This design was run with modified .lib files in place of the original ASAP7 PDK's. Gate delays, capacitances and power were changed (see the excerpt below), so these are not the results of the original ASAP7. The PDK's .lef, .gds and wire RC files are unchanged.

[config.mk]
export PLATFORM = asap7
export DESIGN_NAME = alu_program_sequencer_flat
export DESIGN_NICKNAME = d
export VERILOG_FILES = /design/src/rtl/alu_program_sequencer_if.sv /design/src/rtl/alu_program_sequencer.sv /design/src/flat_wrapper.sv
export SDC_FILE = /design/constraint.sdc
export NUM_CORES = 1
export LEC_CHECK = 0
export ABC_AREA = 1
export BUFFER_PORTS_ARGS = -buffer_cell BUFx2_ASAP7_75t_R
export CORE_ASPECT_RATIO = 0.8
export CORE_UTILIZATION = 50
export CORNER = WC
export DETAILED_ROUTE_END_ITERATION = 8
export PLACE_DENSITY = 0.77
export SLEW_MARGIN = 10
export SYNTH_ARGS = -nofsm -noshare
export SYNTH_HDL_FRONTEND = slang
export SYNTH_SLANG_ARGS = --single-unit
export WC_NLDM_LIB_FILES = /design/modified/asap7sc7p5t_AO_RVT_SS_nldm_211120.lib /design/modified/asap7sc7p5t_INVBUF_RVT_SS_nldm_220122.lib /design/modified/asap7sc7p5t_OA_RVT_SS_nldm_211120.lib /design/modified/asap7sc7p5t_SIMPLE_RVT_SS_nldm_211120.lib /design/modified/asap7sc7p5t_SEQ_RVT_SS_nldm_220123.lib
[constraint.sdc]
# times in ps, capacitances in fF
create_clock -name clk -period 480 [get_ports clk]
set_input_delay 72 -clock clk [delete_from_list [all_inputs] [get_ports clk]]
set_output_delay 72 -clock clk [all_outputs]
set_load 2 [all_outputs]
[src/rtl/alu_program_sequencer_if.sv]
// Host, program-ROM and ALU signals of the ALU program sequencer.
// The sequencer connects through the slave modport; the host/environment side
// (ROM, ALU and the register preload/readback port) uses the master modport.
interface alu_program_sequencer_if #(
  parameter int BITS    = 8,
  parameter int OP      = 4,
  parameter int SIZE    = 4,
  parameter int INSTR_W = 16
);
  logic               start;
  logic               busy;
  logic               done;
  logic               err;
  logic               wr_en;
  logic [1:0]         wr_idx;
  logic [BITS-1:0]    wr_data;
  logic [1:0]         rd_idx;
  logic [BITS-1:0]    rd_data;
  logic               rom_en;
  logic [SIZE-1:0]    rom_addr;
  logic [INSTR_W-1:0] rom_data;
  logic               alu_reset;
  logic [OP-1:0]      alu_op;
  logic [BITS-1:0]    alu_a;
  logic [BITS-1:0]    alu_b;
  logic [BITS-1:0]    alu_out;

  modport master (
    output start, wr_en, wr_idx, wr_data, rd_idx, rom_data, alu_out,
    input  busy, done, err, rd_data, rom_en, rom_addr, alu_reset, alu_op, alu_a, alu_b
  );

  modport slave (
    input  start, wr_en, wr_idx, wr_data, rd_idx, rom_data, alu_out,
    output busy, done, err, rd_data, rom_en, rom_addr, alu_reset, alu_op, alu_a, alu_b
  );
endinterface

[src/rtl/alu_program_sequencer.sv]
// Microsequencer that runs a short program from a registered-output ROM
// against an external ALU, using a four-entry internal register file.
// Each instruction takes three cycles: FETCH (ROM read), WAIT (ROM data lands
// in the instruction register) and EXEC (ALU driven, result written back).
// Instruction layout (top bits first): op, dst, src1, src2, then reserved bits.
// Only op/dst/src1/src2 are kept in the instruction register; the reserved bits
// are never looked at.
module alu_program_sequencer #(
  parameter int BITS    = 8,
  parameter int OP      = 4,
  parameter int SIZE    = 4,
  parameter int INSTR_W = 16
) (
  input logic                   clk,
  input logic                   reset,
  alu_program_sequencer_if.slave bus
);

  localparam int IR_W = OP + 6;

  typedef enum logic [2:0] {
    S_IDLE,
    S_FETCH,
    S_WAIT,
    S_EXEC,
    S_DONE
  } state_t;

  state_t                 state_q, state_d;
  logic [SIZE-1:0]        pc_q, pc_d;
  logic [IR_W-1:0]        ir_q, ir_d;
  logic                   err_q, err_d;
  logic [3:0][BITS-1:0]   regs_q, regs_d;

  logic [OP-1:0]          op;
  logic [1:0]             dst;
  logic [1:0]             src1;
  logic [1:0]             src2;
  logic                   is_halt;
  logic                   div_by_zero;
  logic                   busy;
  logic                   unused_rsvd;

  // Decoded fields of the latched instruction.
  assign op          = ir_q[IR_W-1 -: OP];
  assign dst         = ir_q[5:4];
  assign src1        = ir_q[3:2];
  assign src2        = ir_q[1:0];
  assign is_halt     = (op == {OP{1'b1}});
  assign div_by_zero = ((op == OP'(3)) || (op == OP'(4))) && (regs_q[src2] == '0);
  assign busy        = (state_q == S_FETCH) || (state_q == S_WAIT) || (state_q == S_EXEC);
  assign unused_rsvd = ^bus.rom_data[INSTR_W-IR_W-1:0];

  // State, program counter, instruction register, error flag and register file.
  always_ff @(posedge clk or negedge reset) begin
    if (!reset) begin
      state_q <= S_IDLE;
      pc_q    <= '0;
      ir_q    <= '0;
      err_q   <= 1'b0;
      regs_q  <= '0;
    end else begin
      state_q <= state_d;
      pc_q    <= pc_d;
      ir_q    <= ir_d;
      err_q   <= err_d;
      regs_q  <= regs_d;
    end
  end

  // Next-state logic: host writes while idle, program sequencing while running.
  always_comb begin
    state_d = state_q;
    pc_d    = pc_q;
    ir_d    = ir_q;
    err_d   = err_q;
    regs_d  = regs_q;

    if (!busy && bus.wr_en) begin
      regs_d[bus.wr_idx] = bus.wr_data;
    end

    case (state_q)
      S_IDLE: begin
        if (bus.start) begin
          pc_d    = '0;
          err_d   = 1'b0;
          state_d = S_FETCH;
        end
      end
      S_FETCH: begin
        state_d = S_WAIT;
      end
      S_WAIT: begin
        ir_d    = bus.rom_data[INSTR_W-1 -: IR_W];
        state_d = S_EXEC;
      end
      S_EXEC: begin
        if (is_halt) begin
          state_d = S_DONE;
        end else if (div_by_zero) begin
          err_d   = 1'b1;
          state_d = S_DONE;
        end else begin
          regs_d[dst] = bus.alu_out;
          if (pc_q == {SIZE{1'b1}}) begin
            state_d = S_DONE;
          end else begin
            pc_d    = pc_q + 1'b1;
            state_d = S_FETCH;
          end
        end
      end
      S_DONE: begin
        state_d = S_IDLE;
      end
      default: begin
        state_d = S_IDLE;
      end
    endcase
  end

  // Outputs: status, ROM request, and ALU drive that is zero outside EXEC.
  always_comb begin
    bus.busy      = busy;
    bus.done      = (state_q == S_DONE);
    bus.err       = err_q;
    bus.rd_data   = regs_q[bus.rd_idx];
    bus.rom_en    = (state_q == S_FETCH);
    bus.rom_addr  = pc_q;
    bus.alu_reset = 1'b0;
    bus.alu_op    = '0;
    bus.alu_a     = '0;
    bus.alu_b     = '0;
    if (state_q == S_EXEC) begin
      bus.alu_reset = 1'b1;
      bus.alu_op    = op;
      bus.alu_a     = regs_q[src1];
      bus.alu_b     = regs_q[src2];
    end
  end

endmodule

[src/flat_wrapper.sv]
// flat-port wrapper written by rule: the top's interface ports become plain ports
module alu_program_sequencer_flat 
#(
  parameter int BITS    = 8,
  parameter int OP      = 4,
  parameter int SIZE    = 4,
  parameter int INSTR_W = 16
)
  (clk, reset, bus_start, bus_wr_en, bus_wr_idx, bus_wr_data, bus_rd_idx, bus_rom_data, bus_alu_out, bus_busy, bus_done, bus_err, bus_rd_data, bus_rom_en, bus_rom_addr, bus_alu_reset, bus_alu_op, bus_alu_a, bus_alu_b);
  alu_program_sequencer_if #(.BITS(BITS), .OP(OP), .SIZE(SIZE), .INSTR_W(INSTR_W)) bus_i ();
  input logic clk;
  input logic reset;
  input wire logic [$bits(bus_i.start)-1:0] bus_start;
  input wire logic [$bits(bus_i.wr_en)-1:0] bus_wr_en;
  input wire logic [$bits(bus_i.wr_idx)-1:0] bus_wr_idx;
  input wire logic [$bits(bus_i.wr_data)-1:0] bus_wr_data;
  input wire logic [$bits(bus_i.rd_idx)-1:0] bus_rd_idx;
  input wire logic [$bits(bus_i.rom_data)-1:0] bus_rom_data;
  input wire logic [$bits(bus_i.alu_out)-1:0] bus_alu_out;
  output wire logic [$bits(bus_i.busy)-1:0] bus_busy;
  output wire logic [$bits(bus_i.done)-1:0] bus_done;
  output wire logic [$bits(bus_i.err)-1:0] bus_err;
  output wire logic [$bits(bus_i.rd_data)-1:0] bus_rd_data;
  output wire logic [$bits(bus_i.rom_en)-1:0] bus_rom_en;
  output wire logic [$bits(bus_i.rom_addr)-1:0] bus_rom_addr;
  output wire logic [$bits(bus_i.alu_reset)-1:0] bus_alu_reset;
  output wire logic [$bits(bus_i.alu_op)-1:0] bus_alu_op;
  output wire logic [$bits(bus_i.alu_a)-1:0] bus_alu_a;
  output wire logic [$bits(bus_i.alu_b)-1:0] bus_alu_b;
  assign bus_i.start = bus_start;
  assign bus_i.wr_en = bus_wr_en;
  assign bus_i.wr_idx = bus_wr_idx;
  assign bus_i.wr_data = bus_wr_data;
  assign bus_i.rd_idx = bus_rd_idx;
  assign bus_i.rom_data = bus_rom_data;
  assign bus_i.alu_out = bus_alu_out;
  assign bus_busy = bus_i.busy;
  assign bus_done = bus_i.done;
  assign bus_err = bus_i.err;
  assign bus_rd_data = bus_i.rd_data;
  assign bus_rom_en = bus_i.rom_en;
  assign bus_rom_addr = bus_i.rom_addr;
  assign bus_alu_reset = bus_i.alu_reset;
  assign bus_alu_op = bus_i.alu_op;
  assign bus_alu_a = bus_i.alu_a;
  assign bus_alu_b = bus_i.alu_b;
  alu_program_sequencer #(.BITS(BITS), .OP(OP), .SIZE(SIZE), .INSTR_W(INSTR_W)) u_core (.clk(clk), .reset(reset), .bus(bus_i));
endmodule
[asap7_excerpts/config.mk]
# Excerpt of asap7/config.mk
# A value set with ?= is a default, which the design's own settings replace.
export DONT_USE_CELLS          = *x1p*_ASAP7* *xp*_ASAP7*
export DONT_USE_CELLS          += SDF* ICG*
export PLACE_DENSITY ?= 0.60
export MIN_ROUTING_LAYER       ?= M2
export MIN_CLK_ROUTING_LAYER   ?= M4
export MAX_ROUTING_LAYER       ?= M7
[asap7_excerpts/tech.lef]
# Excerpt of asap7/lef/asap7_tech_1x_201209.lef
LAYER M1
  TYPE ROUTING ;
  DIRECTION VERTICAL ;
  PITCH 0.036 ;
  WIDTH 0.018 ;
END M1
LAYER M2
  TYPE ROUTING ;
  DIRECTION HORIZONTAL ;
  WIDTH 0.018 ;
  PITCH 0.045 0.036 ;
END M2
LAYER M3
  TYPE ROUTING ;
  DIRECTION VERTICAL ;
  PITCH 0.036 ;
  WIDTH 0.018 ;
END M3
LAYER M4
  TYPE ROUTING ;
  DIRECTION HORIZONTAL ;
  PITCH 0.048 ;
  WIDTH 0.024 ;
END M4
LAYER M5
  TYPE ROUTING ;
  DIRECTION VERTICAL ;
  PITCH 0.048 ;
  WIDTH 0.024 ;
END M5
LAYER M6
  TYPE ROUTING ;
  DIRECTION HORIZONTAL ;
  PITCH 0.064 ;
  WIDTH 0.032 ;
END M6
LAYER M7
  TYPE ROUTING ;
  DIRECTION VERTICAL ;
  PITCH 0.064 ;
  WIDTH 0.032 ;
  TYPE ROUTING ;
  DIRECTION VERTICAL ;
END M7
# Excerpt of asap7/lef/asap7sc7p5t_28_R_1x_220121a.lef
SITE asap7sc7p5t
  CLASS CORE ;
  SIZE 0.054 BY 0.270 ;
END asap7sc7p5t
[asap7_excerpts/setRC.tcl]
# Excerpt of asap7/setRC.tcl
# Resistance in kohm and capacitance in fF, per um of wire. Final timing uses extracted values instead.
set_layer_rc -layer M2 -resistance 4.62311E-02 -capacitance 1.84542E-01
set_layer_rc -layer M3 -resistance 3.63251E-02 -capacitance 1.53955E-01
set_layer_rc -layer M4 -resistance 2.03083E-02 -capacitance 1.89434E-01
set_layer_rc -layer M5 -resistance 1.93005E-02 -capacitance 1.71593E-01
set_layer_rc -layer M6 -resistance 1.18619E-02 -capacitance 1.76146E-01
set_layer_rc -layer M7 -resistance 1.25311E-02 -capacitance 1.47030E-01
set_wire_rc -signal -resistance 3.23151E-02 -capacitance 1.73323E-01
set_wire_rc -clock -resistance 5.13971E-02 -capacitance 1.44549E-01
[asap7_excerpts/modified/cells.lib]
/* Modified .lib (not the original ASAP7 values) */
/* An excerpt, not the whole library; the values are the modified ones that the flow read. Cells:
   for some kinds of gate, the type with the most total area after synthesis of run 1. It also
   covers part of the worst setup path after synthesis of run 1. Delay tables are given for some
   arcs of that path, cut to the rows and columns near its slews and loads. Further tables are
   examples, with their first few index points only. All files have the units and conditions of the
   first. Everything else is left out. */
/* /design/modified/asap7sc7p5t_AO_RVT_SS_nldm_211120.lib (modified) */
library (asap7sc7p5t_AO_RVT_SS_nldm_211120) {
  delay_model : table_lookup;
  capacitive_load_unit (1,ff);
  leakage_power_unit : "1pW";
  time_unit : "1ps";
  voltage_unit : "1V";
  nom_voltage : 0.63;
  lu_table_template (delay_template_7x7_x1) {
    variable_1 : input_net_transition;
    variable_2 : total_output_net_capacitance;
  }
  power_lut_template (power_template_7x7_x1) {
    variable_1 : input_transition_time;
    variable_2 : total_output_net_capacitance;
  }
  cell (AO21x1_ASAP7_75t_R) {
    area : 0.08748;
    leakage_power () {
      value : 1308.37;
    }
    pin (Y) {
      direction : output;
      function : "(A1 * A2) + (B)";
      max_capacitance : 46.08;
      timing () {
        related_pin : "A1";
        timing_sense : positive_unate;
        timing_type : combinational;
        cell_rise (delay_template_7x7_x1) {
          index_1 ("5, 10");
          index_2 ("0.72, 1.44");
          values ( \
            "31.3989, 38.0804", \
            "33.0057, 39.6911" \
          );
        }
      }
      internal_power () {
        related_pin : "B";
        when : "(!A1 * !A2)";
        rise_power (power_template_7x7_x1) {
          index_1 ("5, 10");
          index_2 ("0.72, 1.44, 2.88");
          values ( \
            "0.0569715, 0.0588404, 0.0602687", \
            "0.0553212, 0.0572625, 0.0588257" \
          );
        }
      }
    }
    pin (A1) {
      direction : input;
      capacitance : 0.586537;
      rise_capacitance : 0.586537;
      fall_capacitance : 0.578048;
    }
    pin (A2) {
      direction : input;
      capacitance : 0.602207;
      rise_capacitance : 0.601936;
      fall_capacitance : 0.602207;
    }
    pin (B) {
      direction : input;
      capacitance : 0.603221;
      rise_capacitance : 0.598889;
      fall_capacitance : 0.603221;
    }
  }
}
/* /design/modified/asap7sc7p5t_INVBUF_RVT_SS_nldm_220122.lib (modified) */
library (asap7sc7p5t_INVBUF_RVT_SS_nldm_211120) {
  lu_table_template (delay_template_7x7_x1) {
    variable_1 : input_net_transition;
    variable_2 : total_output_net_capacitance;
  }
  cell (BUFx2_ASAP7_75t_R) {
    area : 0.0729;
    leakage_power () {
      value : 1112.68;
    }
    pin (Y) {
      direction : output;
      function : "A";
      max_capacitance : 92.16;
    }
    pin (A) {
      direction : input;
      capacitance : 0.602735;
      rise_capacitance : 0.602735;
      fall_capacitance : 0.602586;
    }
  }
  cell (BUFx3_ASAP7_75t_R) {
    area : 0.08748;
    pin (Y) {
      direction : output;
      function : "A";
      max_capacitance : 92.16;
      timing () {
        related_pin : "A";
        timing_sense : positive_unate;
        timing_type : combinational;
        cell_rise (delay_template_7x7_x1) {
          index_1 ("20, 40, 80");
          index_2 ("5.76, 11.52, 23.04");
          values ( \
            "39.8262, 53.2337, 79.5337", \
            "46.9477, 60.3457, 86.6811", \
            "57.5834, 71.0838, 97.3253" \
          );
        }
      }
    }
    pin (A) {
      direction : input;
      capacitance : 0.699371;
      rise_capacitance : 0.699311;
      fall_capacitance : 0.699371;
    }
  }
  cell (INVx1_ASAP7_75t_R) {
    area : 0.04374;
    leakage_power () {
      value : 784.945;
    }
    pin (Y) {
      direction : output;
      function : "!A";
      max_capacitance : 46.08;
    }
    pin (A) {
      direction : input;
      capacitance : 0.520889;
      rise_capacitance : 0.520889;
      fall_capacitance : 0.520301;
    }
  }
  cell (INVx2_ASAP7_75t_R) {
    area : 0.05832;
    pin (Y) {
      direction : output;
      function : "!A";
      max_capacitance : 92.16;
      timing () {
        related_pin : "A";
        timing_sense : negative_unate;
        timing_type : combinational;
        cell_rise (delay_template_7x7_x1) {
          index_1 ("40, 80, 160");
          index_2 ("1.44, 2.88, 5.76");
          values ( \
            "20.059, 27.345, 37.9727", \
            "26.4992, 36.5933, 51.5584", \
            "34.6866, 48.425, 69.2523" \
          );
        }
      }
    }
    pin (A) {
      direction : input;
      capacitance : 0.998424;
      rise_capacitance : 0.998424;
      fall_capacitance : 0.996885;
    }
  }
}
/* /design/modified/asap7sc7p5t_OA_RVT_SS_nldm_211120.lib (modified) */
library (asap7sc7p5t_OA_RVT_SS_nldm_211120) {
  lu_table_template (delay_template_7x7_x1) {
    variable_1 : input_net_transition;
    variable_2 : total_output_net_capacitance;
  }
  cell (OAI21x1_ASAP7_75t_R) {
    area : 0.11664;
    leakage_power () {
      value : 1622.83;
    }
    pin (Y) {
      direction : output;
      function : "(!A1 * !A2) + (!B)";
      max_capacitance : 46.08;
      timing () {
        related_pin : "A2";
        timing_sense : negative_unate;
        timing_type : combinational;
        cell_rise (delay_template_7x7_x1) {
          index_1 ("40, 80, 160");
          index_2 ("0.72, 1.44");
          values ( \
            "29.4605, 36.1844", \
            "36.5105, 44.9912", \
            "46.0755, 56.633" \
          );
        }
      }
    }
    pin (A1) {
      direction : input;
      capacitance : 0.997393;
      rise_capacitance : 0.997393;
      fall_capacitance : 0.987926;
    }
    pin (A2) {
      direction : input;
      capacitance : 0.848136;
      rise_capacitance : 0.848136;
      fall_capacitance : 0.846324;
    }
    pin (B) {
      direction : input;
      capacitance : 1.13253;
      rise_capacitance : 1.13164;
      fall_capacitance : 1.13253;
    }
  }
}
/* /design/modified/asap7sc7p5t_SIMPLE_RVT_SS_nldm_211120.lib (modified) */
library (asap7sc7p5t_SIMPLE_RVT_SS_nldm_211120) {
  lu_table_template (delay_template_7x7_x1) {
    variable_1 : input_net_transition;
    variable_2 : total_output_net_capacitance;
  }
  power_lut_template (power_template_7x7_x1) {
    variable_1 : input_transition_time;
    variable_2 : total_output_net_capacitance;
  }
  cell (AND2x2_ASAP7_75t_R) {
    area : 0.08748;
    leakage_power () {
      value : 1806.77;
    }
    pin (Y) {
      direction : output;
      function : "(A * B)";
      max_capacitance : 92.16;
    }
    pin (A) {
      direction : input;
      capacitance : 0.447496;
      rise_capacitance : 0.447496;
      fall_capacitance : 0.437154;
    }
    pin (B) {
      direction : input;
      capacitance : 0.490388;
      rise_capacitance : 0.489888;
      fall_capacitance : 0.490388;
    }
  }
  cell (AND3x2_ASAP7_75t_R) {
    area : 0.10206;
    pin (Y) {
      direction : output;
      function : "(A * B * C)";
      max_capacitance : 92.16;
      timing () {
        related_pin : "B";
        timing_sense : positive_unate;
        timing_type : combinational;
        cell_rise (delay_template_7x7_x1) {
          index_1 ("5, 10");
          index_2 ("1.44, 2.88");
          values ( \
            "30.4457, 35.4066", \
            "31.424, 36.4021" \
          );
        }
      }
    }
    pin (A) {
      direction : input;
      capacitance : 0.548068;
      rise_capacitance : 0.547896;
      fall_capacitance : 0.548068;
    }
    pin (B) {
      direction : input;
      capacitance : 0.509482;
      rise_capacitance : 0.509482;
      fall_capacitance : 0.499963;
    }
    pin (C) {
      direction : input;
      capacitance : 0.542222;
      rise_capacitance : 0.542222;
      fall_capacitance : 0.531635;
    }
  }
  cell (NAND2x1_ASAP7_75t_R) {
    area : 0.08748;
    leakage_power () {
      value : 928.109;
    }
    pin (Y) {
      direction : output;
      function : "(!A) + (!B)";
      max_capacitance : 46.08;
    }
    pin (A) {
      direction : input;
      capacitance : 1.10988;
      rise_capacitance : 1.10988;
      fall_capacitance : 1.0709;
    }
    pin (B) {
      direction : input;
      capacitance : 1.10933;
      rise_capacitance : 1.10922;
      fall_capacitance : 1.10933;
    }
  }
  cell (NAND2x2_ASAP7_75t_R) {
    area : 0.1458;
    pin (Y) {
      direction : output;
      function : "(!A) + (!B)";
      max_capacitance : 92.16;
      timing () {
        related_pin : "B";
        timing_sense : negative_unate;
        timing_type : combinational;
        cell_fall (delay_template_7x7_x1) {
          index_1 ("20, 40");
          index_2 ("2.88, 5.76");
          values ( \
            "18.3736, 25.0965", \
            "24.0047, 32.2807" \
          );
        }
      }
    }
    pin (A) {
      direction : input;
      capacitance : 2.14946;
      rise_capacitance : 2.14946;
      fall_capacitance : 2.0764;
    }
    pin (B) {
      direction : input;
      capacitance : 2.29314;
      rise_capacitance : 2.29314;
      fall_capacitance : 2.29037;
    }
  }
  cell (NOR2x1_ASAP7_75t_R) {
    area : 0.08748;
    leakage_power () {
      value : 960.296;
    }
    pin (Y) {
      direction : output;
      function : "(!A * !B)";
      max_capacitance : 46.08;
      timing () {
        related_pin : "A";
        timing_sense : negative_unate;
        timing_type : combinational;
        cell_rise (delay_template_7x7_x1) {
          index_1 ("5, 10, 20");
          index_2 ("0.72, 1.44");
          values ( \
            "14.363, 19.1526", \
            "16.0441, 20.8692", \
            "18.9543, 23.8155" \
          );
        }
      }
      internal_power () {
        related_pin : "B";
        rise_power (power_template_7x7_x1) {
          index_1 ("5, 10, 20");
          index_2 ("0.72, 1.44");
          values ( \
            "0.136088, 0.138068", \
            "0.132439, 0.134815", \
            "0.129496, 0.131428" \
          );
        }
      }
    }
    pin (A) {
      direction : input;
      capacitance : 0.883793;
      rise_capacitance : 0.858306;
      fall_capacitance : 0.883793;
    }
    pin (B) {
      direction : input;
      capacitance : 0.898315;
      rise_capacitance : 0.898315;
      fall_capacitance : 0.896695;
    }
  }
  cell (OR3x1_ASAP7_75t_R) {
    area : 0.08748;
    leakage_power () {
      value : 1382;
    }
    pin (Y) {
      direction : output;
      function : "(A) + (B) + (C)";
      max_capacitance : 46.08;
      timing () {
        related_pin : "A";
        timing_sense : positive_unate;
        timing_type : combinational;
        cell_rise (delay_template_7x7_x1) {
          index_1 ("5, 10");
          index_2 ("0.72, 1.44, 2.88");
          values ( \
            "25.6036, 32.0898, 44.519", \
            "27.9247, 34.4429, 46.9305" \
          );
        }
      }
    }
    pin (A) {
      direction : input;
      capacitance : 0.598605;
      rise_capacitance : 0.598605;
      fall_capacitance : 0.597799;
    }
    pin (B) {
      direction : input;
      capacitance : 0.556884;
      rise_capacitance : 0.549697;
      fall_capacitance : 0.556884;
    }
    pin (C) {
      direction : input;
      capacitance : 0.557452;
      rise_capacitance : 0.547714;
      fall_capacitance : 0.557452;
    }
  }
  cell (TIEHIx1_ASAP7_75t_R) {
    area : 0.04374;
    leakage_power () {
      value : 1.00438;
    }
    pin (H) {
      direction : output;
      function : "1";
    }
  }
}
/* /design/modified/asap7sc7p5t_SEQ_RVT_SS_nldm_220123.lib (modified) */
library (asap7sc7p5t_SEQ_RVT_SS_nldm_220123) {
  lu_table_template (delay_template_7x7) {
    variable_1 : input_net_transition;
    variable_2 : total_output_net_capacitance;
  }
  power_lut_template (passive_power_template_7x1) {
    variable_1 : input_transition_time;
  }
  cell (DFFASRHQNx1_ASAP7_75t_R) {
    area : 0.37908;
    leakage_power () {
      value : 3323.64;
    }
    pin (QN) {
      direction : output;
      function : "IQN";
      max_capacitance : 46.08;
      timing () {
        related_pin : "CLK";
        timing_sense : non_unate;
        timing_type : rising_edge;
        cell_fall (delay_template_7x7) {
          index_1 ("5, 10, 20");
          index_2 ("2.88, 5.76");
          values ( \
            "92.4657, 110.755", \
            "94.1175, 112.395", \
            "97.3954, 115.68" \
          );
        }
      }
    }
    pin (CLK) {
      direction : input;
      capacitance : 0.503419;
      rise_capacitance : 0.503419;
      fall_capacitance : 0.502739;
      internal_power () {
        when : "(!D * !RESETN * !SETN * !QN)";
        rise_power (passive_power_template_7x1) {
          index_1 ("5, 10, 20");
          values ( \
            "0.178305, 0.176985, 0.174893" \
          );
        }
      }
    }
    pin (D) {
      direction : input;
      capacitance : 0.612261;
      rise_capacitance : 0.612261;
      fall_capacitance : 0.605164;
    }
    pin (RESETN) {
      direction : input;
      capacitance : 0.816669;
      rise_capacitance : 0.816669;
      fall_capacitance : 0.813237;
    }
    pin (SETN) {
      direction : input;
      capacitance : 1.19064;
      rise_capacitance : 1.19064;
      fall_capacitance : 1.19004;
    }
    ff (IQN,IQNN) {
      clear : "!SETN";
      clocked_on : "CLK";
      next_state : "!D";
      preset : "!RESETN";
    }
  }
}
(results with the modified .lib)
Yosys cells after proc, flatten, opt, wreduce, memory -nomap -nowiden
Index checks and enable logic that the tools add are counted.
- register bits: 50
- output and inout port bits: 37
- logic and storage cells: 76
- $add $sub $neg: 1
- magnitude comparators: 7
- equal/unequal tests: 13
- multiplexer cells: 34
- reductions and logical operators: 13
- operators by type and width (kind ; number):
    two-way mux 32 bit ; 4
    bitwise mux 32 bit ; 2
    two-way mux 8 bit ; 7
    binary-select mux 8 bit (select 2 bit) ; 3
    demux 8 bit (select 2 bit) ; 2
    two-way mux 4 bit ; 5
    less-than comparator 2 x 3 -> 1 bit, second input constant ; 5
    two-way mux 3 bit ; 4
    case mux 3 bit (4 select lines) ; 1
    == test 4 bit, second input constant ; 2
    logical NOT 8 bit ; 1
    inequality test 2 bit, second input constant ; 4
    case mux 4 bit (2 select lines) ; 1
    == test 3 x 2 -> 1 bit, second input constant ; 2
    AND reduction 5 bit ; 1
    adder 4 x 1 -> 4 bit, second input constant ; 1
    == test 4 x 2 -> 1 bit, second input constant ; 1
    == test 4 x 3 -> 1 bit, second input constant ; 1
    greater-or-equal comparator 2 x 1 -> 1 bit, second input constant ; 2
    logical AND 1 bit ; 4
    two-way mux 1 bit ; 4
    AND reduction 4 bit ; 1
    == test 3 x 1 -> 1 bit, second input constant ; 1
    == test 3 bit, second input constant ; 1
    other kinds (6) ; 8

Logic depth before layout (Yosys ltp)
Gate-level depths: netlist of run 1.
- depth in word-level cells: 10
- gate-level depth with buffers: 13
- mapped depth without buffers: 10

Worst setup path before layout of run 1
OpenSTA, ideal clock, no wires.
- kind: reg-to-reg
- start: register u_core.ir_q[1]
- end: register u_core.regs_q[0] (netlist name)
- library setup time: 37.8 ps
- data arrival time: 468.2 ps
- required time: 442.2 ps
- slack: -26.0 ps
- cell stages (with the launch flop): 12
- buffers on the path: 1
- clock period less this slack: 506.0 ps
- cell sequence: DFFASRHQNx1 > INVx2 > BUFx3 > NOR2x1 > AND2x2 > NOR2x1 > AND2x2 > AND3x2 > NAND2x2 > NAND2x2 > OAI21x1 > OAI21x1
- longest elaborated chain between the ends: 7
- RTL lines (element ; line ; text):
    start, declared ; alu_program_sequencer.sv:31 ; logic [IR_W-1:0] ir_q, ir_d;
    start signal, assigned ; alu_program_sequencer.sv:65 ; ir_q <= ir_d;
    binary-select mux 8 bit (select 2 bit) ; alu_program_sequencer.sv:50 ; assign div_by_zero = ((op == OP'(3)) || (op == OP'(4))) && (regs_q[src2] == '0);
    two-way mux 8 bit (not written as such) ; alu_program_sequencer.sv:50 ;
    logical NOT 8 bit ; alu_program_sequencer.sv:50 ;
    logical AND 1 bit ; alu_program_sequencer.sv:50 ;
    two-way mux 32 bit ; alu_program_sequencer.sv:101 ; end else if (div_by_zero) begin
    two-way mux 32 bit ; alu_program_sequencer.sv:99 ; if (is_halt) begin
    two-way mux 32 bit ; alu_program_sequencer.sv:83 ; case (state_q)
    end signal, assigned ; alu_program_sequencer.sv:67 ; regs_q <= regs_d;
    end, declared ; alu_program_sequencer.sv:33 ; logic [3:0][BITS-1:0] regs_q, regs_d;
No other way between the ends. The select of a mux whose other input is x is not followed.
A chain may end at the register's enable or synchronous reset.

Final worst setup path of run 1
- start: register u_core.ir_q[0]
- end: register u_core.regs_q[11] (netlist name)
The elaborated chain is that of the path after synthesis.

Use of the excerpt's cells after synthesis of run 1
- cells by type (cell ; number ; area (um2)):
    DFFASRHQNx1 ; 50 ; 18.954
    NOR2x1 ; 75 ; 6.561
    AO21x1 ; 59 ; 5.161
    AND2x2 ; 55 ; 4.811
    OAI21x1 ; 37 ; 4.316
    NAND2x1 ; 27 ; 2.362
    INVx1 ; 36 ; 1.575
    BUFx2 ; 18 ; 1.312
    NAND2x2 ; 2 ; 0.292
    OR3x1 ; 3 ; 0.262
    AND3x2 ; 1 ; 0.102
    BUFx3 ; 1 ; 0.087
    INVx2 ; 1 ; 0.058
    TIEHIx1 ; 1 ; 0.044
    other types (9) ; 103 ; 11.154
    total ; 469 ; 57.052

Worst setup path after synthesis of run 1, arc by arc
OpenSTA, ideal clock, no wires.
- kind: reg-to-reg
- launch clock arrival: 0.0 ps
- arc by arc (cell ; arc ; edge in and out ; input transition (ps) ; fanout ; load (fF) ; arc delay (ps)):
    DFFASRHQNx1 ; CLK to QN ; rise to fall ; 0.0 ; 6 ; 4.94 ; 103.9
    INVx2 ; A to Y ; fall to rise ; 70.6 ; 3 ; 2.42 ; 31.4
    BUFx3 ; A to Y ; rise to rise ; 37.8 ; 10 ; 7.02 ; 49.1
    NOR2x1 ; A to Y ; rise to fall ; 41.9 ; 1 ; 0.49 ; 23.2
    AND2x2 ; B to Y ; fall to fall ; 21.1 ; 1 ; 0.88 ; 24.2
    NOR2x1 ; A to Y ; fall to rise ; 9.6 ; 2 ; 1.35 ; 20.1
    AND2x2 ; A to Y ; rise to rise ; 27.0 ; 1 ; 0.51 ; 22.8
    AND3x2 ; B to Y ; rise to rise ; 9.3 ; 2 ; 2.78 ; 35.9
    NAND2x2 ; B to Y ; rise to fall ; 24.1 ; 7 ; 5.76 ; 26.6
    NAND2x2 ; B to Y ; fall to rise ; 35.2 ; 5 ; 3.89 ; 32.9
    OAI21x1 ; A2 to Y ; rise to fall ; 44.1 ; 8 ; 6.77 ; 61.4
    OAI21x1 ; A2 to Y ; fall to rise ; 91.7 ; 1 ; 0.61 ; 36.6
- data arrival time: 468.2 ps
- required time: 442.2 ps
- slack: -26.0 ps

(results with the modified .lib)
==> impl_metrics.env, run 1 <==
export IMPL_status="complete, but fails checks"
export IMPL_violated_checks="setup timing"
export IMPL_drc=0
export IMPL_timing_critical_path_slowest_stage_cell="DFFASRHQNx1"
export IMPL_io_buf_count=70
export IMPL_worst_endpoint_arrival_ps=585
export IMPL_cts_sinks=50
export IMPL_post_synth_top_area_fraction_pct=33.22
export IMPL_clkLatencyLatePin_ps=95
export IMPL_routed_wl_microns=1327
export IMPL_grt_pass1_wl_microns=2119
export IMPL_htreeDepth=2
export IMPL_power_share_sequential_pct=25.0
export IMPL_maxSlewViolCount=0
export IMPL_number_of_setup_violations_in_the_final_report=53
export IMPL_wl_per_cell_microns=1.882
export IMPL_actual_transition_at_the_worst_max_transition_pin_ps=212.5
export IMPL_postSynthCellCount=469
export IMPL_clock_root_buffer="BUFx4"
export IMPL_grt_busiest_layer="M2"
export IMPL_fmax_mhz=1924
export IMPL_place_hpwl_microns=1041
export IMPL_slew_limit_headroom_pct=33.58
export IMPL_power_leakage_nw=611.1
export IMPL_fin_crit_sh_pct=108.3
export IMPL_vias_in_the_first_global_route=4371
export IMPL_path_cells="BUFx10 -> BUFx6f -> NAND2x1 -> AND3x1 -> NOR2x1 -> AND2x2 -> AND3x4 -> NAND2x2 -> BUFx6f -> AND4x1 -> NOR2x1 -> OAI21x1"
export IMPL_final_nets=674
export IMPL_pre_repair_dr_iteration_count=3
export IMPL_tritoncts="done"
export IMPL_grt_overflow=0
export IMPL_vias_per_cell=6.843
export IMPL_die_w_microns=13.94
export IMPL_floorplan_initialDensity_pct=50.82
export IMPL_core_area_sq_um=112.3
export IMPL_power_share_combinational_pct=66.9
export IMPL_number_of_library_cell_types_mapped_by_synthesis=23
export IMPL_post_route_cells_drive_above_1_share_pct=34.33
export IMPL_ys_top_cells_by_count="NOR2x1, AO21x1, AND2x2"
export IMPL_clk_buf_depth=2
export IMPL_area_growth_synth_to_final_pct=25.78
export IMPL_clock_slew_at_reported_path_ffs_ps=54
export IMPL_netlist_top_cell_by_area="DFFASRHQNx1"
export IMPL_placed_cell_area_sq_um=68.47
export IMPL_dr_total_vias=4824
export IMPL_synth_warnings=1
export IMPL_ys_flop_type="DFFASRHQNx1"
export IMPL_dieHeight_microns=11.55
export IMPL_syn_avg_cell_area_sq_um=0.1216
export IMPL_synth_most_common_cell="NOR2x1"
export IMPL_yosys_top_cells_area="DFFASRHQNx1, NOR2x1, AO21x1, AND2x2, OAI21x1"
export IMPL_io_pin_count=77
export IMPL_gr_usage_m2_pct=24.90
export IMPL_critical_path_max_stage_delay_ps=94
export IMPL_criticalPathCategory="register to register"
export IMPL_endpoint_kind="register"
export IMPL_hold_class="primary input to asynchronous set/reset pin"
export IMPL_drt_iter0_drc=78
export IMPL_cp_startpoint="u_core.ir_q[0]$_DFFE_PN0P_"
export IMPL_p_clk_share_pct=8.1
export IMPL_synth_seq_cells=50
export IMPL_rsz0062_at_grt="true"
export IMPL_postSynth_asyncResetShare_pct=100.0
export IMPL_m4_usage_pct=3.150
export IMPL_total_power_w=0.0007338
export IMPL_startpoint_type="register"
export IMPL_timing_rr_start="u_core.ir_q[0]$_DFFE_PN0P_"
export IMPL_postLayoutCellArea_sq_um=71.76
export IMPL_critical_path_rt_ps=545
export IMPL_final_period_minus_worst_setup_slack_ps=519.9
export IMPL_gp_congestion=0.5543
export IMPL_m3_usage_pct=19.17
export IMPL_cts_hold_buffers=0
export IMPL_fp_row_count=35
export IMPL_drtAntennaViolNets=0
export IMPL_die_outline_area_sq_um=161.1
export IMPL_antenna_diode_count=0
export IMPL_grt_total_usage_pct=9.940
export IMPL_p_switching_w=0.0003841
export IMPL_fin_worst_skew_ps=8.674
export IMPL_num_fill_cells=594
export IMPL_synth_seq_area_share_pct=33.22
export IMPL_cap_violations=0
export IMPL_post_synth_instance_area_sq_um=57.05
export IMPL_internal_power_w=0.0003492
export IMPL_layout_setup_ws_ps=-39.88
export IMPL_hold_violations=0
export IMPL_tritoncts_num_buffers=5
export IMPL_p_sw_share_pct=52.34
export IMPL_power_per_cell_area_nw_per_um2=10230
export IMPL_worstPathMaxFanout=16
export IMPL_pin_count_of_the_biggest_net_entering_global_routing=38
export IMPL_peakVddDrop_mv=2.931
-- power by group through the flow --
stage | sequential, W | combinational [W] | clock (W)
floorplan | 0.000189 | 0.000339 | 0
global placement | 0.000183 | 0.000447 | 0
detailed placement | 0.000185 | 0.000455 | 0
CTS | 0.000182 | 0.000469 | 0.0000587
global route | 0.000187 | 0.000517 | 0.0000620
finish | 0.000184 | 0.000491 | 0.0000595
-- worst paths after layout --
kind                                                      end  slack (ps)  cells after the start
max                               u_core.regs_q[11]$_DFF_PN0_         -40                     12
min                               u_core.regs_q[28]$_DFF_PN0_          11                      1
max reg2reg                       u_core.regs_q[11]$_DFF_PN0_         -40                     12
min reg2reg                        u_core.regs_q[1]$_DFF_PN0_          98                      1
max in group asynchronous  u_core.bus.rom_addr[2]$_DFFE_PN0P_         332                      2
min in group clk                   u_core.ir_q[6]$_DFFE_PN0P_          12                      2
-- logic make-up (layout without fill, tap and decap cells) --
logic type | after synthesis | after routing | synth area share (%)
DFF | 50 | 50 | 33.22
AOI/OAI and AO/OA | 133 | 133 | 24.46
buffers and inverters | 60 | 177 | 6.696
other | 1 | 50 | 0.07667
and+or+nand+nor | 225 | 225 | 35.55
-- final cells by class --
class / count / area (sq um) / area share [%]
clock buffers: 6 / 0.7727 / 1.077
repair buffers: 131 / 11.04 / 15.38
inverters: 38 / 1.895 / 2.641
tie cells: 50 / 2.187 / 3.048
multi-input cells: 358 / 34.48 / 48.05
flip-flops and latches: 50 / 18.95 / 26.41
clock inverters: 2 / 0.3937 / 0.5486
well taps: 70 / 2.041 / 2.844
-- flip-flops by register name, summed over array words and instances (netlist names) --
signal and flops:
u_core.bus.err 1, u_core.bus.rom_addr 4, u_core.ir_q 10, u_core.regs_q 32, u_core.state_q 3
-- per-stage QoR --
step	util, %	std cells	setup slack (ps)	hold WS (ps)	setup TNS (ps)
final	63.92	705	-39.88	10.93	-1318
after global routing	63.92	705	-57.03	9.839	-2245
after CTS	62.81	694	-36.25	14.05	-1126
after detailed placement	60.99	679	-17.83	97.24	-467.9
after global placement	60.99	679	-10.44	95.57	-251.5
after floorplan	-	518	-16.07	46.86	-454.2
-- layer usage --
layer,wire (microns),share of wire [%],vias to the layer above
M1,-,-,1862
M3,627,47,363
M5,21,1.6,0
M4,191,14,27
M6,0,0,0
M7,0,0,-
M2,487,37,2572
-- repair_timing --
action	in CTS	in global routing
gates cloned	2	1
resized for setup	18	15
pin swaps	7	4
setup buffers	5	10
setup endpoints to repair	52	56
-- critical path: cells and delay by family (launching register included) --
kind / cells / cell delay, ps
simple gates: 8 / 225
compound gates: 1 / 20
flops: 1 / 94
buf+inv: 3 / 145
-- layout by cell type (no fill, tap or decap), types with 26 or more instances in the layout --
master,count
AND2x2,55
AND3x1,28
AND4x1,32
AO21x1,59
BUFx2,95
DFFASRHQNx1,50
INVx1,33
NAND2x1,26
NOR2x1,74
OAI21x1,37
TIEHIx1,50
Power figures use the tool's default switching activity.
==> run 2: changes to the inputs <==
CORE_MARGIN = 1   (was not set)
CORE_UTILIZATION = 35   (was 50)
PLACE_DENSITY = 0.57   (was 0.77)
clock period = 530 ps   (was 480 ps; I/O delays follow)
(results with the modified .lib)
==> run 2 against run 1 <==
Effect of this change:
- the run now ends clean
- worst hold slack gained 2.0 ps
- register-to-register slack gained 55 ps
- sequential share of layout area grew 1.0 points
- utilization shrank 20 points
- critical path type unchanged
- critical endpoint is now u_core.regs_q[2]$_DFF_PN0_
==> impl_metrics.env, run 2 (synthesized netlist as in run 1, its figures left out) <==
export IMPL_p_sw_share_pct=54.42
export IMPL_drc=0
export IMPL_rsz0062_at_grt="true"
export IMPL_worst_endpoint_arrival_ps=580
export IMPL_power_share_combinational_pct=65.7
export IMPL_number_of_setup_violations_in_the_final_report=0
export IMPL_fmax_mhz=1944
export IMPL_critical_path_rt_ps=596
export IMPL_finalNonFillerCells=689
export IMPL_cap_violations=0
export IMPL_vias_per_cell=6.914
export IMPL_core_area_sq_um=157.2
export IMPL_worstPathMaxFanout=18
export IMPL_die_outline_area_sq_um=218.4
export IMPL_io_pin_count=77
export IMPL_p_clk_share_pct=7.4
export IMPL_internal_power_w=0.0002819
export IMPL_area_growth_synth_to_final_pct=21.18
export IMPL_clock_slew_at_reported_path_ffs_ps=52
export IMPL_clkLatencyLatePin_ps=97
export IMPL_routed_wl_microns=1450
export IMPL_power_leakage_nw=575.9
export IMPL_hold_violations=0
export IMPL_timing_rr_start="u_core.ir_q[0]$_DFFE_PN0P_"
export IMPL_pre_repair_dr_iteration_count=4
export IMPL_peakVddDrop_mv=2.617
export IMPL_die_w_microns=16.27
export IMPL_wl_per_cell_microns=2.104
export IMPL_criticalPathCategory="register to register"
export IMPL_clock_root_buffer="BUFx4"
export IMPL_grt_pass1_wl_microns=2214
export IMPL_power_share_sequential_pct=26.9
export IMPL_register_bank_with_the_most_flops="u_core.regs_q"
export IMPL_post_route_cells_drive_above_1_share_pct=31.63
export IMPL_fp_row_count=41
export IMPL_power_per_cell_area_nw_per_um2=8963
export IMPL_cp_startpoint="u_core.ir_q[0]$_DFFE_PN0P_"
export IMPL_largest_register_ffs=32
export IMPL_grt_total_usage_pct=7.979
export IMPL_place_hpwl_microns=1112
export IMPL_detailroute_wirelength_m3_microns=624
export IMPL_dieHeight_microns=13.42
export IMPL_r2r_path_end="u_core.regs_q[2]$_DFF_PN0_"
export IMPL_final_period_minus_worst_setup_slack_ps=514.4
export IMPL_antenna_diode_count=0
export IMPL_worstRegToRegCells=11
export IMPL_grt_overflow=0
export IMPL_worst_reg_to_reg_setup_slack_ps=16
export IMPL_fin_worst_skew_ps=8.618
export IMPL_floorplan_initialDensity_pct=36.29
export IMPL_startpoint_type="register"
export IMPL_htreeDepth=2
export IMPL_vias_in_the_first_global_route=4273
export IMPL_p_switching_w=0.0003372
export IMPL_drt_iter0_drc=85
export IMPL_post_place_cells=673
export IMPL_status="complete, no violations"
export IMPL_cts_sinks=50
export IMPL_gp_congestion=0.5692
export IMPL_maxSlewViolCount=0
export IMPL_tritoncts="done"
export IMPL_endpoint_kind="register"
export IMPL_pin_count_of_the_biggest_net_entering_global_routing=35
export IMPL_placed_cell_area_sq_um=66.62
export IMPL_m4_wirelength_microns=162
export IMPL_final_nets=647
export IMPL_slew_limit_headroom_pct=35.81
export IMPL_tritoncts_num_buffers=5
export IMPL_critical_path_endpoint="u_core.regs_q[2]$_DFF_PN0_"
export IMPL_postLayoutCellArea_sq_um=69.14
export IMPL_dr_total_vias=4764
export IMPL_mostFrequentLayoutCell="BUFx2"
export IMPL_io_buf_count=70
export IMPL_drtAntennaViolNets=0
export IMPL_wl_m2_microns=628
export IMPL_hold_class="primary input to asynchronous set/reset pin"
export IMPL_actual_transition_at_the_worst_max_transition_pin_ps=205.4
export IMPL_fin_crit_sh_pct=97.05
export IMPL_layout_cells_most_common_list="BUFx2, NOR2x1, AO21x1"
export IMPL_clk_buf_depth=2
-- run 2: worst max-delay path: stages (launching register included) --
cell         delay, ps
DFFASRHQNx1         93
BUFx10              57
BUFx3               40
NAND2x1             15
AND3x1              32
NOR2x1              22
AND3x2              30
NAND2x2             35
BUFx3               63
AND4x1              43
NOR2x1              22
OAI21x1             19
-- run 2: per-stage QoR --
stage	setup slack [ps]	hold WS [ps]	total power (W)	setup TNS [ps]	utilization, %
6_report	15.61	12.92	0.0006197	0	43.98
5_1_grt	-4.910	13.58	0.0006505	-20.84	43.98
4_1_cts	0.4532	13.70	0.0006079	0	43.49
3_5_place_dp	-8.450	95.01	0.0005530	-140.6	42.37
3_3_place_gp	-3.048	93.76	0.0005474	-11.52	42.37
2_1_floorplan	23.96	54.36	0.0004713	0	-
-- run 2: final cells by class --
type / instances / area [sq um]
well taps: 82 / 2.391
multi-input cells: 358 / 34.47
fillers: 871 / 88.08
flip-flops and latches: 50 / 18.95
tie cells: 50 / 2.187
inverters: 38 / 1.895
clock inverters: 2 / 0.4082
clock buffers: 5 / 0.5103
repair buffers: 104 / 8.325
-- run 2: metal layers --
metal | share of wire (%) | up-vias | GRT usage [%]
M7 | 0 | - | 0
M6 | 0 | 0 | 0
M5 | 2.3 | 0 | 1.779
M4 | 11 | 45 | 3.025
M3 | 43 | 315 | 14.11
M2 | 43 | 2597 | 20.40
M1 | - | 1807 | -
-- run 2: what timing repair did --
| item | 4_1_cts | 5_1_grt |
|---|---|---|
| gates cloned | 0 | 1 |
| hold buffers | 0 | 0 |
| gates resized for setup | 8 | 17 |
| setup buffers | 6 | 2 |
| endpoints found under the hold margin | 0 | 0 |
| pin swaps | 1 | 4 |
| endpoints found under the setup margin | 52 | 45 |
-- run 2: worst min path at each step --
stage / start / end / slack, ps
final: reset / u_core.ir_q[8]$_DFFE_PN0P_ / 13
after global routing: bus_rom_data[14] / u_core.ir_q[8]$_DFFE_PN0P_ / 14
after CTS: reset / u_core.ir_q[8]$_DFFE_PN0P_ / 14
after detailed placement: u_core.regs_q[4]$_DFF_PN0_ / u_core.regs_q[4]$_DFF_PN0_ / 95
after global placement: u_core.regs_q[1]$_DFF_PN0_ / u_core.regs_q[1]$_DFF_PN0_ / 94
after floorplan: reset / u_core.bus.err$_DFFE_PN0P_ / 54
-- run 2: power by group through the flow --
| stage | clock network (W) | logic (W) | registers, W |
|---|---|---|---|
| 2_1_floorplan | 0 | 0.000300 | 0.000171 |
| 3_3_place_gp | 0 | 0.000378 | 0.000169 |
| 3_5_place_dp | 0 | 0.000383 | 0.000170 |
| 4_1_cts | 0.0000468 | 0.000394 | 0.000167 |
| 5_1_grt | 0.0000492 | 0.000431 | 0.000170 |
| 6_report | 0.0000459 | 0.000407 | 0.000167 |
==> run 3: changes to the inputs <==
==> constraint.sdc (replaced) <==
# times in ps, capacitances in fF
create_clock -name clk -period 530 [get_ports clk]
set_input_delay 106 -clock clk [delete_from_list [all_inputs] [get_ports clk]]
set_output_delay 106 -clock clk [all_outputs]
set_load 2 [all_outputs]
(results with the modified .lib)
==> run 3 against run 2 <==
Effect of this change:
- die area did not move
- non-clock buffer count increased by 16
- worst setup slack worse by 12 ps
- global-route usage rose by 0.13 points
- first-iteration DRC count down 69%
- final area grew 2.7%
- wire length decreased by 0.55%
- clock power grew 3%
- register-to-register slack about the same
- largest power group unchanged
- highest routed layer unchanged
==> impl_metrics.env, run 3 (synthesized netlist as in run 1, its figures left out) <==
export IMPL_maxSlewViolCount=0
export IMPL_grt_pass1_wl_microns=2254
export IMPL_fp_row_count=41
export IMPL_final_nets=663
export IMPL_clk_buf_depth=2
export IMPL_clock_slew_at_reported_path_ffs_ps=53
export IMPL_slew_limit_headroom_pct=35.13
export IMPL_endpoint_kind="output port"
export IMPL_drtAntennaViolNets=0
export IMPL_cp_startpoint="u_core.ir_q[2]$_DFFE_PN0P_"
export IMPL_seqCellArea_sq_um=18.95
export IMPL_power_leakage_nw=596.0
export IMPL_gr_usage_m2_pct=21.45
export IMPL_hold_class="primary input to asynchronous set/reset pin"
export IMPL_core_area_sq_um=157.2
export IMPL_timing_rr_start="u_core.ir_q[0]$_DFFE_PN0P_"
export IMPL_startpoint_type="register"
export IMPL_pre_repair_dr_iteration_count=4
export IMPL_multiInputGateArea_sq_um=34.25
export IMPL_drc=0
export IMPL_vias_per_cell=6.678
export IMPL_fin_worst_skew_ps=8.838
export IMPL_tritoncts_num_buffers=5
export IMPL_worstPathMaxFanout=13
export IMPL_worst_endpoint_arrival_ps=421
export IMPL_layout_cells_most_common_list="BUFx2, NOR2x1, AO21x1"
export IMPL_place_hpwl_microns=1127
export IMPL_fin_crit_sh_pct=99.37
export IMPL_actual_transition_at_the_worst_max_transition_pin_ps=207.6
export IMPL_internal_power_w=0.0002914
export IMPL_criticalPathCategory="register to output port"
export IMPL_m3_usage_pct=14.15
export IMPL_rsz0062_at_grt="true"
export IMPL_grt_total_usage_pct=8.104
export IMPL_status="complete, no violations"
export IMPL_grt_overflow=0
export IMPL_dieHeight_microns=13.42
export IMPL_htreeDepth=2
export IMPL_peakVddDrop_mv=2.823
export IMPL_final_period_minus_worst_setup_slack_ps=526.7
export IMPL_cap_violations=0
export IMPL_power_share_combinational_pct=65.6
export IMPL_dr_total_vias=4715
export IMPL_power_share_sequential_pct=26.9
export IMPL_cts_sinks=50
export IMPL_post_route_cells_drive_above_1_share_pct=32.85
export IMPL_m4_usage_pct=2.701
export IMPL_critical_path_rt_ps=424
export IMPL_postLayoutCoreUtil_pct=45.15
export IMPL_die_w_microns=16.27
export IMPL_number_of_setup_violations_in_the_final_report=0
export IMPL_io_pin_count=77
export IMPL_p_sw_share_pct=53.75
export IMPL_hold_violations=0
export IMPL_die_outline_area_sq_um=218.4
export IMPL_floorplan_initialDensity_pct=36.29
export IMPL_vias_in_the_first_global_route=4262
export IMPL_routed_wl_microns=1442
export IMPL_area_growth_synth_to_final_pct=24.43
export IMPL_fmax_mhz=1899
export IMPL_largest_register_ffs=32
export IMPL_pin_count_of_the_biggest_net_entering_global_routing=48
export IMPL_io_buf_count=70
export IMPL_grt_busiest_layer="M2"
export IMPL_num_fill_cells=888
export IMPL_drt_iter0_drc=26
export IMPL_wl_per_cell_microns=2.042
export IMPL_tritoncts="done"
export IMPL_clkLatencyLatePin_ps=98
export IMPL_clock_root_buffer="BUFx4"
export IMPL_power_per_cell_area_nw_per_um2=8896
export IMPL_register_bank_with_the_most_flops="u_core.regs_q"
export IMPL_gp_congestion=0.5640
export IMPL_antenna_diode_count=0
export IMPL_p_switching_w=0.0003395
export IMPL_mostFrequentLayoutCell="BUFx2"
export IMPL_p_clk_share_pct=7.5
export IMPL_finalSetupTns_ps=0
## run 3: cell type report
cell class / count / share of cell area [%]
tap: 82 / 3.368
inverter: 38 / 2.690
sequential: 50 / 26.70
multi-input combinational: 358 / 48.24
timing repair buffer: 120 / 14.21
clock inverter: 3 / 0.9858
clock buffer: 5 / 0.7188
tie: 50 / 3.081
## run 3: stage by stage
| step | cells | power, W | area [sq um] | setup WS (ps) | hold WS [ps] |
|---|---|---|---|---|---|
| final | 706 | 0.0006315 | 70.99 | 3.335 | 25.25 |
| after global routing | 706 | 0.0006650 | 70.99 | -14.23 | 20.20 |
| after CTS | 693 | 0.0006173 | 69.40 | -15.74 | 41.47 |
| after detailed placement | 675 | 0.0005545 | 66.76 | -4.813 | 95.33 |
| after global placement | 675 | 0.0005475 | 66.76 | -0.8784 | 93.62 |
| after floorplan | 518 | 0.0004713 | 59.19 | 23.96 | 80.86 |
## run 3: worst max-delay path, cell delays in order (launching register included)
cell and delay, ps:
DFFASRHQNx1 111, BUFx6f 51, BUFx2 48, AOI21x1 27
OA21x2 50, BUFx2 34
## run 3: repair_timing
| item | 4_1_cts | 5_1_grt |
|---|---|---|
| endpoints found under the setup margin | 45 | 29 |
| resized for setup | 12 | 25 |
| endpoints found under the hold margin | 0 | 5 |
| pin swaps | 4 | 3 |
| setup buffers | 10 | 10 |
| hold buffers | 0 | 1 |
## run 3: power groups by stage
stage	clock network, W	logic, W	registers (W)
after floorplan	0	0.000300	0.000171
after global placement	0	0.000377	0.000171
after detailed placement	0	0.000382	0.000172
after CTS	0.0000489	0.000399	0.000169
after global routing	0.0000520	0.000440	0.000173
final	0.0000475	0.000414	0.000170
## run 3: metal layers
metal	wire length [microns]	vias up
M1	-	1840
M2	624	2533
M3	620	310
M4	165	32
M5	31	0
M6	0	0
M7	0	-
## run 3: final timing paths
path,end,slack [ps],depth (start not counted)
worst max-delay path,bus_alu_a[7],3,5
worst min-delay path,u_core.ir_q[4]$_DFFE_PN0P_,25,2
worst max register to register,u_core.bus.rom_addr[2]$_DFFE_PN0P_,17,11
worst min register to register,u_core.regs_q[5]$_DFF_PN0_,93,1
max in group asynchronous,u_core.ir_q[0]$_DFFE_PN0P_,375,4
min in group clk,u_core.ir_q[8]$_DFFE_PN0P_,45,2
